`src/rtl/wb_master_pkg.sv`:
```
// wb_master_pkg: shared types and constants for the Wishbone classic-cycle
// master engine.
//   state_t     - engine state (IDLE, BUS, RETRY)
//   CTI_CLASSIC - cycle type identifier driven on wb_cti_o
//   BTE_LINEAR  - burst type extension driven on wb_bte_o
`timescale 1ns/1ps
package wb_master_pkg;

  typedef enum logic [1:0] {
    IDLE  = 2'd0,
    BUS   = 2'd1,
    RETRY = 2'd2
  } state_t;

  localparam logic [2:0] CTI_CLASSIC = 3'b000;
  localparam logic [1:0] BTE_LINEAR  = 2'b00;

endpackage

```
`src/rtl/wb_master_if.sv`:
```
// wb_master_if: single-transfer Wishbone B4 classic-cycle master.
// A one-cycle start pulse from local logic becomes exactly one read or
// write on the bus. rty terminations are reissued up to RETRY_LIMIT times.
//
// Ports:
//   wb_clk, wb_rst    clock (rising edge), async active-high reset
//   wb_adr_o .. wb_bte_o   Wishbone master outputs (all registered)
//   wb_dat_i, wb_ack_i, wb_err_i, wb_rty_i   Wishbone slave responses
//   start, address, selection, write, data_wr   local request
//   data_rd           last successfully read data
//   active            transfer in progress (state BUS or RETRY)
//
// Handshake: the local side raises start for one cycle; it is accepted only
// while the engine is IDLE (active = 0) and is dropped otherwise. On the
// bus, cyc&stb is the master's valid; the slave ends the attempt with
// exactly one of ack/err/rty, priority ack > err > rty when several are
// seen on the same edge.
`timescale 1ns/1ps
module wb_master_if
  import wb_master_pkg::*;
#(
  parameter int AW          = 32,
  parameter int DW          = 32,
  parameter int RETRY_LIMIT = 4
) (
  input  logic            wb_clk,
  input  logic            wb_rst,
  output logic [AW-1:0]   wb_adr_o,
  output logic [DW-1:0]   wb_dat_o,
  output logic [DW/8-1:0] wb_sel_o,
  output logic            wb_we_o,
  output logic            wb_cyc_o,
  output logic            wb_stb_o,
  output logic [2:0]      wb_cti_o,
  output logic [1:0]      wb_bte_o,
  output logic [DW-1:0]   data_rd,
  output logic            active,
  input  logic [DW-1:0]   wb_dat_i,
  input  logic            wb_ack_i,
  input  logic            wb_err_i,
  input  logic            wb_rty_i,
  input  logic            start,
  input  logic [AW-1:0]   address,
  input  logic [DW/8-1:0] selection,
  input  logic            write,
  input  logic [DW-1:0]   data_wr
);

  // +2 keeps the counter at least one bit wide even for RETRY_LIMIT = 0.
  localparam int CW = $clog2(RETRY_LIMIT + 2);

  state_t            state_q, state_d;
  logic [AW-1:0]     adr_q, adr_d;
  logic [DW-1:0]     dat_q, dat_d;
  logic [DW/8-1:0]   sel_q, sel_d;
  logic              we_q, we_d;
  logic              cyc_q, cyc_d;
  logic              stb_q, stb_d;
  logic              active_q, active_d;
  logic [DW-1:0]     data_rd_q, data_rd_d;
  logic [CW-1:0]     rty_cnt_q, rty_cnt_d;

  always_ff @(posedge wb_clk or posedge wb_rst) begin
    if (wb_rst) begin
      state_q   <= IDLE;
      adr_q     <= '0;
      dat_q     <= '0;
      sel_q     <= '0;
      we_q      <= 1'b0;
      cyc_q     <= 1'b0;
      stb_q     <= 1'b0;
      active_q  <= 1'b0;
      data_rd_q <= '0;
      rty_cnt_q <= '0;
    end else begin
      state_q   <= state_d;
      adr_q     <= adr_d;
      dat_q     <= dat_d;
      sel_q     <= sel_d;
      we_q      <= we_d;
      cyc_q     <= cyc_d;
      stb_q     <= stb_d;
      active_q  <= active_d;
      data_rd_q <= data_rd_d;
      rty_cnt_q <= rty_cnt_d;
    end
  end

  always_comb begin
    state_d   = state_q;
    adr_d     = adr_q;
    dat_d     = dat_q;
    sel_d     = sel_q;
    we_d      = we_q;
    cyc_d     = cyc_q;
    stb_d     = stb_q;
    active_d  = active_q;
    data_rd_d = data_rd_q;
    rty_cnt_d = rty_cnt_q;

    case (state_q)
      IDLE: begin
        if (start) begin
          adr_d     = address;
          dat_d     = data_wr;
          sel_d     = selection;
          we_d      = write;
          cyc_d     = 1'b1;
          stb_d     = 1'b1;
          active_d  = 1'b1;
          rty_cnt_d = '0;
          state_d   = BUS;
        end
      end

      BUS: begin
        if (wb_ack_i) begin
          if (!we_q) data_rd_d = wb_dat_i;
          cyc_d     = 1'b0;
          stb_d     = 1'b0;
          we_d      = 1'b0;
          active_d  = 1'b0;
          rty_cnt_d = '0;
          state_d   = IDLE;
        end else if (wb_err_i || (wb_rty_i && rty_cnt_q == CW'(RETRY_LIMIT))) begin
          // Error, or retries exhausted: abandon without touching data_rd.
          cyc_d     = 1'b0;
          stb_d     = 1'b0;
          we_d      = 1'b0;
          active_d  = 1'b0;
          rty_cnt_d = '0;
          state_d   = IDLE;
        end else if (wb_rty_i) begin
          // Release the bus for one cycle; the latched request is kept.
          rty_cnt_d = rty_cnt_q + 1'b1;
          cyc_d     = 1'b0;
          stb_d     = 1'b0;
          state_d   = RETRY;
        end
      end

      RETRY: begin
        cyc_d   = 1'b1;
        stb_d   = 1'b1;
        state_d = BUS;
      end

      default: begin
        state_d = IDLE;
      end
    endcase
  end

  assign wb_adr_o = adr_q;
  assign wb_dat_o = dat_q;
  assign wb_sel_o = sel_q;
  assign wb_we_o  = we_q;
  assign wb_cyc_o = cyc_q;
  assign wb_stb_o = stb_q;
  assign wb_cti_o = CTI_CLASSIC;
  assign wb_bte_o = BTE_LINEAR;
  assign data_rd  = data_rd_q;
  assign active   = active_q;

endmodule

```
`config.mk`:
```
export PLATFORM = ihp-sg13g2
export DESIGN_NAME = wb_master_if
export DESIGN_NICKNAME = d
export VERILOG_FILES = /design/src/rtl/wb_master_pkg.sv /design/src/rtl/wb_master_if.sv
export SDC_FILE = /design/constraint.sdc
export NUM_CORES = 1
export LEC_CHECK = 0
export ABC_AREA = 1
export BUFFER_PORTS_ARGS = -buffer_cell sg13g2_buf_2
export CORE_MARGIN = 20
export CORE_UTILIZATION = 48
export CTS_CLUSTER_DIAMETER = 100
export DETAILED_ROUTE_END_ITERATION = 16
export GPL_ROUTABILITY_DRIVEN = 0
export HOLD_SLACK_MARGIN = 0.03
export PLACE_DENSITY_LB_ADDON = 0.1
export SYNTH_ARGS = -nofsm -noshare
export SYNTH_HDL_FRONTEND = slang
export SYNTH_SLANG_ARGS = --single-unit
export TNS_END_PERCENT = 1
```
`constraint.sdc`:
```
create_clock -name wb_clk -period 2.7 [get_ports wb_clk]
set_clock_uncertainty 0.15 [all_clocks]
set_input_delay 0.27 -clock wb_clk [delete_from_list [all_inputs] [get_ports wb_clk]]
set_output_delay 0.27 -clock wb_clk [all_outputs]
set_load 0.03 [all_outputs]
```
==> impl_metrics.json, run 1 <==
{
  "status": "complete, but fails checks",
  "violations": "max-fanout violations",
  "hold_path.class": "input port to async pin",
  "core_area_mm2": 0.0160,
  "p_total_mw": 6.51,
  "layout.nets": 808,
  "p_leak_nw": 377,
  "synthTopCellsByCount": "108 x dfrbpq_1, 68 x mux2_1, 60 x nand2_1",
  "n_tap_cell": 0,
  "ys_seq_area_frac": 0.660,
  "overflow": 0,
  "power_density_mw_per_mm2": 545,
  "yosys-top-cells-area": "dfrbpq_1 66%, mux2_1 15%, nand2_1 5.4%",
  "worst_ir_drop_vdd_mv": 6.11,
  "slew_headroom": 0.907,
  "power_frac_clock": 0.125,
  "reg2regPathDepth": 6,
  "cp_max_fo": 8,
  "cts_tree": "built",
  "synth.avg_cell_area_um2": 23.0,
  "grt_max_degree": 17,
  "fin_setup_tns_ns": 0,
  "yosysMostFrequentCell": "dfrbpq_1",
  "finalHoldViolations": 0,
  "synth_top_area_share": 0.660,
  "power_frac_seq": 0.533,
  "clockRootBuffer": "buf_4",
  "slew_violations": 0,
  "drtIter0Drc": 118,
  "cts_inserted_buffers": 17,
  "fin_ws_ns": 1.23,
  "dp_hpwl_um": 14200,
  "max_slew.worst_pin.slew_ns": 0.234,
  "p_int_mw": 4.58,
  "viasPerCell": 5.08,
  "start_util": 0.499,
  "cp-end-kind": "flip-flop",
  "holdBufCountCts": 102,
  "dr.pass1.iters": 4,
  "ctsHtreeMaxLevel": 4,
  "clockBufferDepth": 2,
  "ys_dominant_reg_cell": "dfrbpq_1",
  "drive_gt1_frac": 0.327,
  "p_sw_mw": 1.93,
  "antenna_cells": 0,
  "vias": 3570,
  "place_ws_ns": 1.17,
  "post-cts-setup-buffers": 0,
  "clkSinkCount": 108,
  "gr-usage-all-layers": 0.0943,
  "crit_type": "flip-flop to flip-flop",
  "ys_ff_latch": 108,
  "die_y_um": 169,
  "multiInputGateArea_mm2": 0.00212,
  "grt_pass1_vias": 4003,
  "r2r_slack_ns": 1.23,
  "n_fill_cell": 627,
  "die-area_mm2": 0.0286,
  "power_frac_comb": 0.342,
  "seq_area_mm2": 0.00529,
  "setup_viol": 0,
  "area_delta_synth_final_pct": 48.9,
  "worstPathRequired_ns": 2.77,
  "critPathLaunchType": "flip-flop",
  "clock_latency_ns": 0.33,
  "fmax_ghz": 0.682,
  "synthDistinctLibCells": 18,
  "rows": 33,
  "timing.rr.start": "state_q[1]$_DFFE_PP0P_",
  "path_clk_slew_ns": 0.04,
  "syn_area_mm2": 0.00801,
  "postSynthCellCount": 348,
  "fin_util": 0.744,
  "max-cap-violations": 0,
  "drt-total-wl_um": 19900,
  "antenna_found_initial": 0,
  "grt_pass1_wl_um": 29400,
  "port_buffers": 210,
  "p_sw_frac": 0.296,
  "die_w_um": 169,
  "ctsResizeCount": 0,
  "yosys.area.top_type": "dfrbpq_1",
  "rsz0062_at_grt": "no",
  "drv_fanout": 1,
  "r2r_end": "wb_dat_o[27]$_DFFE_PP0P_",
  "yosys_warnings": 1,
  "route.detailed.wl_per_inst_um": 28.3,
  "finalCriticalPeriod_ns": 1.47,
  "ant_nets": 0,
  "drc_errors": 0,
  "critPathArrivalTime_ns": 1.53,
  "io_pins": 216,
  "finalCritPeriodShare": 0.543
}
==> power groups by stage <==
stage | combinational [mW] | sequential (mW) | clock, mW
floorplan | 0.742 | 4.12 | 0
global placement | 2.10 | 3.48 | 0
detailed placement | 2.14 | 3.48 | 0
CTS | 2.22 | 3.47 | 0.837
global route | 2.37 | 3.54 | 0.880
finish | 2.23 | 3.47 | 0.812
==> worst max path at each step <==
| stage | startpoint | endpoint | slack [ns] | cells after the start |
|---|---|---|---|---|
| floorplan | wb_rst | active$_DFFE_PP0P_ | 0.22 | 1 |
| global placement | start | wb_dat_o[22]$_DFFE_PP0P_ | 1.19 | 6 |
| detailed placement | start | wb_dat_o[26]$_DFFE_PP0P_ | 1.17 | 6 |
| CTS | state_q[0]$_DFFE_PP0P_ | data_rd[26]$_DFFE_PP0P_ | 1.21 | 7 |
| global route | state_q[0]$_DFFE_PP0P_ | data_rd[26]$_DFFE_PP0P_ | 1.07 | 8 |
| finish | state_q[1]$_DFFE_PP0P_ | wb_dat_o[27]$_DFFE_PP0P_ | 1.23 | 6 |
==> kinds of logic (layout without fill, tap and decap cells) <==
| group | after synthesis | after routing | synth area share |
|---|---|---|---|
| buf+inv | 62 | 413 | 0.0749 |
| simple gates | 75 | 75 | 0.0709 |
| other cells | 1 | 5 | 0.000906 |
| xor+xnor | 1 | 1 | 0.00181 |
| mux | 68 | 68 | 0.154 |
| compound gates | 33 | 33 | 0.0374 |
| flops | 108 | 108 | 0.660 |
==> worst max-delay path, cell delays in order (launching register included) <==
cell and delay (ns):
dfrbpq_1 0.22, nor2_2 0.06, nand2_1 0.08, buf_1 0.18, buf_1 0.20, buf_1 0.24
mux2_1 0.21
==> metal layers <==
metal / track usage / wire [um]
Metal4: 0.00192 / 364
Metal3: 0.139 / 8440
Metal5: 0 / 0
Metal2: 0.250 / 11100
==> registers in the layout (all words and copies together) (netlist names) <==
register	cells
data_rd	32
wb_we_o	1
wb_sel_o	4
state_q	2
wb_stb_o	1
rty_cnt_q	3
active	1
wb_dat_o	32
wb_adr_o	32
==> placed cells by master, fill, tap and decap left out, drive strengths merged, types with 2 or more instances in the layout <==
cell | synthesis | layout
nor2 | 8 | 8
nand2 | 60 | 60
dlygate4sd3 | 0 | 102
tielo | 1 | 5
nor2b | 2 | 2
buf | 21 | 266
mux2 | 68 | 68
inv | 41 | 45
o21ai | 32 | 32
nand3 | 3 | 3
dfrbpq | 108 | 108
==> cell type report <==
class	instances	area share
clock buffer	17	0.0328
clock inverter	4	0.00182
inverter	41	0.0187
multi-input combinational	177	0.177
sequential	108	0.443
tie	5	0.00304
timing repair buffer	351	0.323
==> metrics by stage <==
stage	hold slack (ns)	instance area, um2	instances
after floorplan	0.133	8040	352
after global placement	0.128	9860	580
after detailed placement	0.131	9860	580
after CTS	0.0579	11900	703
after global routing	0.0626	11900	703
final	0.0678	11900	703
Power figures use the tool's default switching activity.
==> inputs of run 2 (changes only) <==
--- a/config.mk
+++ b/config.mk
@@ -5,10 +5,10 @@
 export SDC_FILE = /design/constraint.sdc
 export NUM_CORES = 1
 export LEC_CHECK = 0
-export ABC_AREA = 1
+export ABC_AREA = 0
 export BUFFER_PORTS_ARGS = -buffer_cell sg13g2_buf_2
 export CORE_MARGIN = 20
-export CORE_UTILIZATION = 48
+export CORE_UTILIZATION = 43
 export CTS_CLUSTER_DIAMETER = 100
 export DETAILED_ROUTE_END_ITERATION = 16
 export GPL_ROUTABILITY_DRIVEN = 0
==> constraint.sdc (replaced) <==
create_clock -name wb_clk -period 1.27 [get_ports wb_clk]
set_clock_uncertainty 0.15 [all_clocks]
set_input_delay 0.127 -clock wb_clk [delete_from_list [all_inputs] [get_ports wb_clk]]
set_output_delay 0.127 -clock wb_clk [all_outputs]
set_load 0.03 [all_outputs]
==> run 2 against run 1 <==
  * Utilization decreased by 4.1 points
  * Largest cell class unchanged
  * Die area increased by 6.3%
  * Global-route usage decreased by 1.2 points
  * Area after synthesis decreased by 3.0%
  * Routed wire length decreased by 5.5%
  * First-iteration DRC count increased by 20%
  * Worst setup slack got worse by 1.2 ns
  * The flow still finishes with violations (max-fanout violations)
  * Critical path type is now input port to flip-flop
  * Flip-flop and latch count unchanged
==> impl_metrics.json, run 2 <==
{
  "power_density_mw_per_mm2": 812,
  "slew_headroom": 0.877,
  "synth_top_area_share": 0.681,
  "final_cell_mix": "223 x buf_2, 107 x dfrbpq_1, 107 x dlygate4sd3_1",
  "die_y_um": 174,
  "clockBufferDepth": 2,
  "gr-usage-all-layers": 0.0823,
  "cp_max_fo": 3,
  "synth.avg_cell_area_um2": 28.7,
  "crit_end": "state_q[0]$_DFFE_PP0P_",
  "fin_hold_ws_ns": 0.0235,
  "die-area_mm2": 0.0304,
  "grt_pass1_wl_um": 27700,
  "slew_violations": 0,
  "path_clk_slew_ns": 0.04,
  "ys_dominant_reg_cell": "dfrbpq_1",
  "post_dp_cell_area_mm2": 0.00992,
  "yosys.area.top_type": "dfrbpq_1",
  "finalCritPeriodShare": 0.977,
  "drive_gt1_frac": 0.407,
  "metal3_length_um": 7840,
  "cts_inserted_buffers": 17,
  "viasPerCell": 5.11,
  "n_tap_cell": 0,
  "drc_errors": 0,
  "syn_area_mm2": 0.00777,
  "max-cap-violations": 0,
  "synthTopCellsByCount": "108 x dfrbpq_1, 99 x mux2_1, 9 x inv_1",
  "max_slew.worst_pin.slew_ns": 0.308,
  "p_total_mw": 9.82,
  "hold_path_depth": 4,
  "grt_max_degree": 17,
  "violations": "max-fanout violations",
  "layout.nets": 739,
  "clockRootBuffer": "buf_4",
  "area_delta_synth_final_pct": 55.5,
  "crit_cells": 6,
  "dp_hpwl_um": 14100,
  "antenna_cells": 0,
  "worst_ir_drop_vdd_mv": 10.3,
  "yosysMostFrequentCell": "dfrbpq_1",
  "finalCriticalPeriod_ns": 1.24,
  "vias": 3237,
  "r2r_end": "state_q[0]$_DFFE_PP0P_",
  "ys_seq_area_frac": 0.681,
  "final_common_cell": "buf_2",
  "reg2regPathDepth": 4,
  "ant_nets": 0,
  "start_util": 0.452,
  "rows": 34,
  "dr.pass1.iters": 4,
  "clkSinkCount": 108,
  "critPathArrivalTime_ns": 1.31,
  "die_w_um": 174,
  "crit_top_cell": "dlygate4sd3_1",
  "ys_ff_latch": 108,
  "antenna_found_initial": 0,
  "yosys-top-cells-area": "dfrbpq_1 68%, mux2_1 23%, buf_8 1.5%",
  "setup_viol": 0,
  "finalHoldViolations": 0,
  "crit_buf_inv": 3,
  "cp_cell_sequence": "dlygate4sd3_1 > buf_2 > nor2_1 > nand2b_1 > o21ai_1 > dlygate4sd3_1",
  "grt_pass1_vias": 3659,
  "worstPathRequired_ns": 1.34,
  "fin_util": 0.702,
  "drv_fanout": 1,
  "crit_type": "input port to flip-flop",
  "cts_tree": "built",
  "path_delay_family": "buffers and inverters",
  "p_leak_nw": 447,
  "io_pins": 216,
  "setup.worst_path.start": "wb_err_i",
  "route.detailed.wl_per_inst_um": 29.7,
  "dr_wl_metal4_um": 50,
  "slowest_stage": "dlygate4sd3_1",
  "fmax_ghz": 0.806,
  "ctsHtreeMaxLevel": 4,
  "port_buffers": 210,
  "drtIter0Drc": 142,
  "synthDistinctLibCells": 24,
  "hp-start": "wb_ack_i",
  "rsz0062_at_grt": "no",
  "fin_area_mm2": 0.0121,
  "critPathLaunchType": "input port",
  "post-cts-setup-buffers": 0,
  "yosys_warnings": 1,
  "clock_latency_ns": 0.33,
  "r2r_slack_ns": 0.07,
  "core_area_mm2": 0.0172,
  "place_inst": 506,
  "timing.rr.start": "state_q[1]$_DFFE_PP0P_",
  "drt-total-wl_um": 18800,
  "wl_metal2_um": 10900,
  "postSynthCellCount": 271,
  "final-instance-count-excl-fill": 634,
  "status": "complete, but fails checks",
  "cp_slowest_stage_delay_ns": 0.38,
  "hold_path.class": "input port to flip-flop",
  "cp-end-kind": "flip-flop",
  "overflow": 0
}
[run 2: cell count changes after synthesis, moves of 6 or more]
cell / before / now
o21ai_1: 32 / 6
buf_2: 0 / 6
buf_4: 7 / 1
inv_1: 41 / 9
nand2_1: 60 / 2
mux2_1: 68 / 99
[run 2: how the worst min path moves through the flow]
| stage | endpoint | slack [ns] |
|---|---|---|
| 6_report | state_q[1]$_DFFE_PP0P_ | 0.02 |
| 4_1_cts | wb_adr_o[29]$_DFFE_PP0P_ | -0.002 |
| 3_5_place_dp | active$_DFFE_PP0P_ | 0.14 |
| 2_1_floorplan | state_q[0]$_DFFE_PP0P_ | 0.06 |
| 5_1_grt | state_q[1]$_DFFE_PP0P_ | 0.02 |
| 3_3_place_gp | wb_we_o$_DFFE_PP0P_ | 0.14 |
[run 2: layout make-up]
type	instances	area [um2]
clock buffers	17	392
fillers	700	5120
inverters	9	54.4
repair buffers	356	4100
multi-input cells	135	2200
flip-flops and latches	108	5290
tie cells	5	36.3
clock inverters	4	21.8
[run 2: what timing repair did]
item / 4_1_cts / 5_1_grt
hold endpoints to repair: 127 / 19
pin swaps: 0 / 0
endpoints found under the setup margin: 8 / 35
hold buffers: 106 / 1
resized for setup: 1 / 1
[run 2: logic make-up (layout without fill, tap and decap cells)]
logic type	count (synthesis)	in the layout	synth area share
flops	108	108	0.681
mux	101	101	0.236
buf+inv	27	386	0.0359
simple gates	23	23	0.0315
compound gates	11	11	0.0147
other cells	1	5	0.000934
[run 2: stage by stage]
stage	setup slack, ns	setup TNS [ns]
2_1_floorplan	0.113	0
3_3_place_gp	0.0106	0
3_5_place_dp	-0.0328	-0.190
4_1_cts	0.0219	0
5_1_grt	0.00743	0
6_report	0.0296	0
[run 2: worst min-delay path, cell delays in order]
cell and delay (ns):
buf_2 0.07, nor2_1 0.06, nor2b_1 0.11, and4_1 0.11
[run 2: routing by layer]
layer / GRT usage / part of all wire / up-vias
Metal1: - / - / 1753
Metal2: 0.216 / 0.58 / 1472
Metal3: 0.124 / 0.42 / 12
Metal4: 0 / 0.0027 / 0
Metal5: 0 / 0 / -
[run 2: where the power goes]
group / switching (mW) / internal (mW) / total (mW)
sequential: 0.243 / 5.49 / 5.73
clock: 0.768 / 0.960 / 1.73
combinational: 1.23 / 1.12 / 2.36
total: 2.24 / 7.57 / 9.82
==> inputs of run 3 (changes only) <==
--- a/config.mk
+++ b/config.mk
@@ -13,7 +13,7 @@
 export DETAILED_ROUTE_END_ITERATION = 16
 export GPL_ROUTABILITY_DRIVEN = 0
 export HOLD_SLACK_MARGIN = 0.03
-export PLACE_DENSITY_LB_ADDON = 0.1
+export PLACE_DENSITY = 0.78
 export SYNTH_ARGS = -nofsm -noshare
 export SYNTH_HDL_FRONTEND = slang
 export SYNTH_SLANG_ARGS = --single-unit
==> run 3 against run 2 <==
  * The flow still finishes with violations (max-fanout violations)
  * Combinational power about the same
  * Hold slack better by 0.075 ns
  * Flip-flop and latch count unchanged
  * Via count up 4.8%
  * Final cell count up 0.47%
  * Global-route usage up 0.87 points
  * Power up 0.49%
  * Critical path depth unchanged
  * Maximum frequency up 1.4%
  * Critical endpoint unchanged
  * Register-to-register slack about the same
  * Die area unchanged
  * Highest routed layer unchanged
  * Routed wire length up 8.9%
==> impl_metrics.json, run 3 (same netlist as run 2, synthesis figures left out) <==
{
  "use_metal4": 0.00162,
  "crit_type": "input port to flip-flop",
  "reg2regPathDepth": 5,
  "fin_area_mm2": 0.0121,
  "dp_hpwl_um": 14500,
  "worst_ir_drop_vdd_mv": 10.5,
  "final_cell_mix": "217 x buf_2, 110 x dlygate4sd3_1, 108 x dfrbpq_1",
  "dr.pass1.iters": 4,
  "status": "complete, but fails checks",
  "path_clk_slew_ns": 0.04,
  "die_y_um": 174,
  "drt-total-wl_um": 20500,
  "grt_pass1_wl_um": 30000,
  "hold_path_depth": 5,
  "critPathArrivalTime_ns": 1.29,
  "power_density_mw_per_mm2": 813,
  "ant_nets": 0,
  "io_pins": 216,
  "metal3_usage": 0.122,
  "ctsHtreeMaxLevel": 4,
  "final-instance-count-excl-fill": 637,
  "cp-end-kind": "flip-flop",
  "critPathLaunchType": "input port",
  "die-area_mm2": 0.0304,
  "max-cap-violations": 0,
  "grt_use_metal2": 0.258,
  "finalHoldViolations": 0,
  "drv_fanout": 1,
  "overflow": 0,
  "setup_viol": 0,
  "post_dp_cell_area_mm2": 0.00990,
  "rows": 34,
  "slew_headroom": 0.910,
  "fin_hold_ws_ns": 0.0988,
  "port_buffers": 210,
  "drtIter0Drc": 264,
  "violations": "max-fanout violations",
  "cp_max_fo": 3,
  "place_inst": 506,
  "clockRootBuffer": "buf_4",
  "final_common_cell": "buf_2",
  "n_tap_cell": 0,
  "drc_errors": 0,
  "finalCriticalPeriod_ns": 1.22,
  "max_slew.worst_pin.slew_ns": 0.225,
  "area_delta_synth_final_pct": 56.0,
  "slew_violations": 0,
  "fin_util": 0.705,
  "drive_gt1_frac": 0.396,
  "hold_path.class": "input port to flip-flop",
  "antenna_found_initial": 0,
  "clkSinkCount": 108,
  "worstPathRequired_ns": 1.34,
  "rsz0062_at_grt": "yes",
  "start_util": 0.452,
  "post-cts-setup-buffers": 0,
  "viasPerCell": 5.32,
  "grt.busiest_layer": "Metal2",
  "layout.nets": 742,
  "grt_max_degree": 17,
  "fin_setup_tns_ns": 0,
  "clockBufferDepth": 2,
  "vias": 3391,
  "cts_tree": "built",
  "antenna_cells": 0,
  "die_w_um": 174,
  "finalCritPeriodShare": 0.963,
  "core_area_mm2": 0.0172,
  "gr-usage-all-layers": 0.0910,
  "fmax_ghz": 0.818,
  "clock_latency_ns": 0.34,
  "p_leak_nw": 446,
  "grt_pass1_vias": 3695,
  "route.detailed.wl_per_inst_um": 32.2,
  "cts_inserted_buffers": 17
}
run 3: layer usage:
layer / wire length [um] / vias up
Metal2: 12500 / 1567
Metal4: 434 / 0
Metal5: 0 / -
Metal3: 7590 / 62
Metal1: - / 1762
run 3: worst max-delay path: stages:
cell and delay [ns]:
dlygate4sd3_1 0.36, buf_2 0.09, nor2_1 0.14, nand2b_2 0.10, o21ai_1 0.11, dlygate4sd3_1 0.38
run 3: per-stage QoR:
| step | worst slack (ns) | total power [mW] |
|---|---|---|
| 2_1_floorplan | 0.113 | 7.01 |
| 3_3_place_gp | 0.0131 | 7.89 |
| 3_5_place_dp | -0.0176 | 7.93 |
| 4_1_cts | 0.0142 | 9.89 |
| 5_1_grt | -0.0130 | 10.2 |
| 6_report | 0.0473 | 9.86 |
run 3: power breakdown:
group          internal (mW)  switching [mW]
Combinational           1.12            1.26
Clock                  0.960           0.777
Sequential              5.49           0.263
Total                   7.57            2.30
run 3: cell type report:
| class | count | area, um2 |
|---|---|---|
| Fill cell | 701 | 5080 |
| Timing Repair Buffer | 359 | 4130 |
| Sequential cell | 108 | 5290 |
| Clock inverter | 4 | 21.8 |
| Tie cell | 5 | 36.3 |
| Inverter | 9 | 54.4 |
| Clock buffer | 17 | 392 |
| Multi-Input combinational cell | 135 | 2200 |
run 3: repair_timing:
action,in CTS,in global routing
hold buffers,106,4
endpoints found under the setup margin,0,31
endpoints found under the hold margin,119,6
resized for setup,0,5
run 3: worst paths after layout:
check / start / end / slack, ns
hold / removal: start / rty_cnt_q[1]$_DFFE_PP0P_ / 0.1
setup / recovery: wb_ack_i / state_q[0]$_DFFE_PP0P_ / 0.05
setup reg to reg: state_q[0]$_DFFE_PP0P_ / wb_adr_o[28]$_DFFE_PP0P_ / 0.06
hold reg to reg: active$_DFFE_PP0P_ / active$_DFFE_PP0P_ / 0.16
min in group asynchronous: wb_rst / data_rd[22]$_DFFE_PP0P_ / 0.28
max in group asynchronous: wb_rst / data_rd[15]$_DFFE_PP0P_ / 0.32
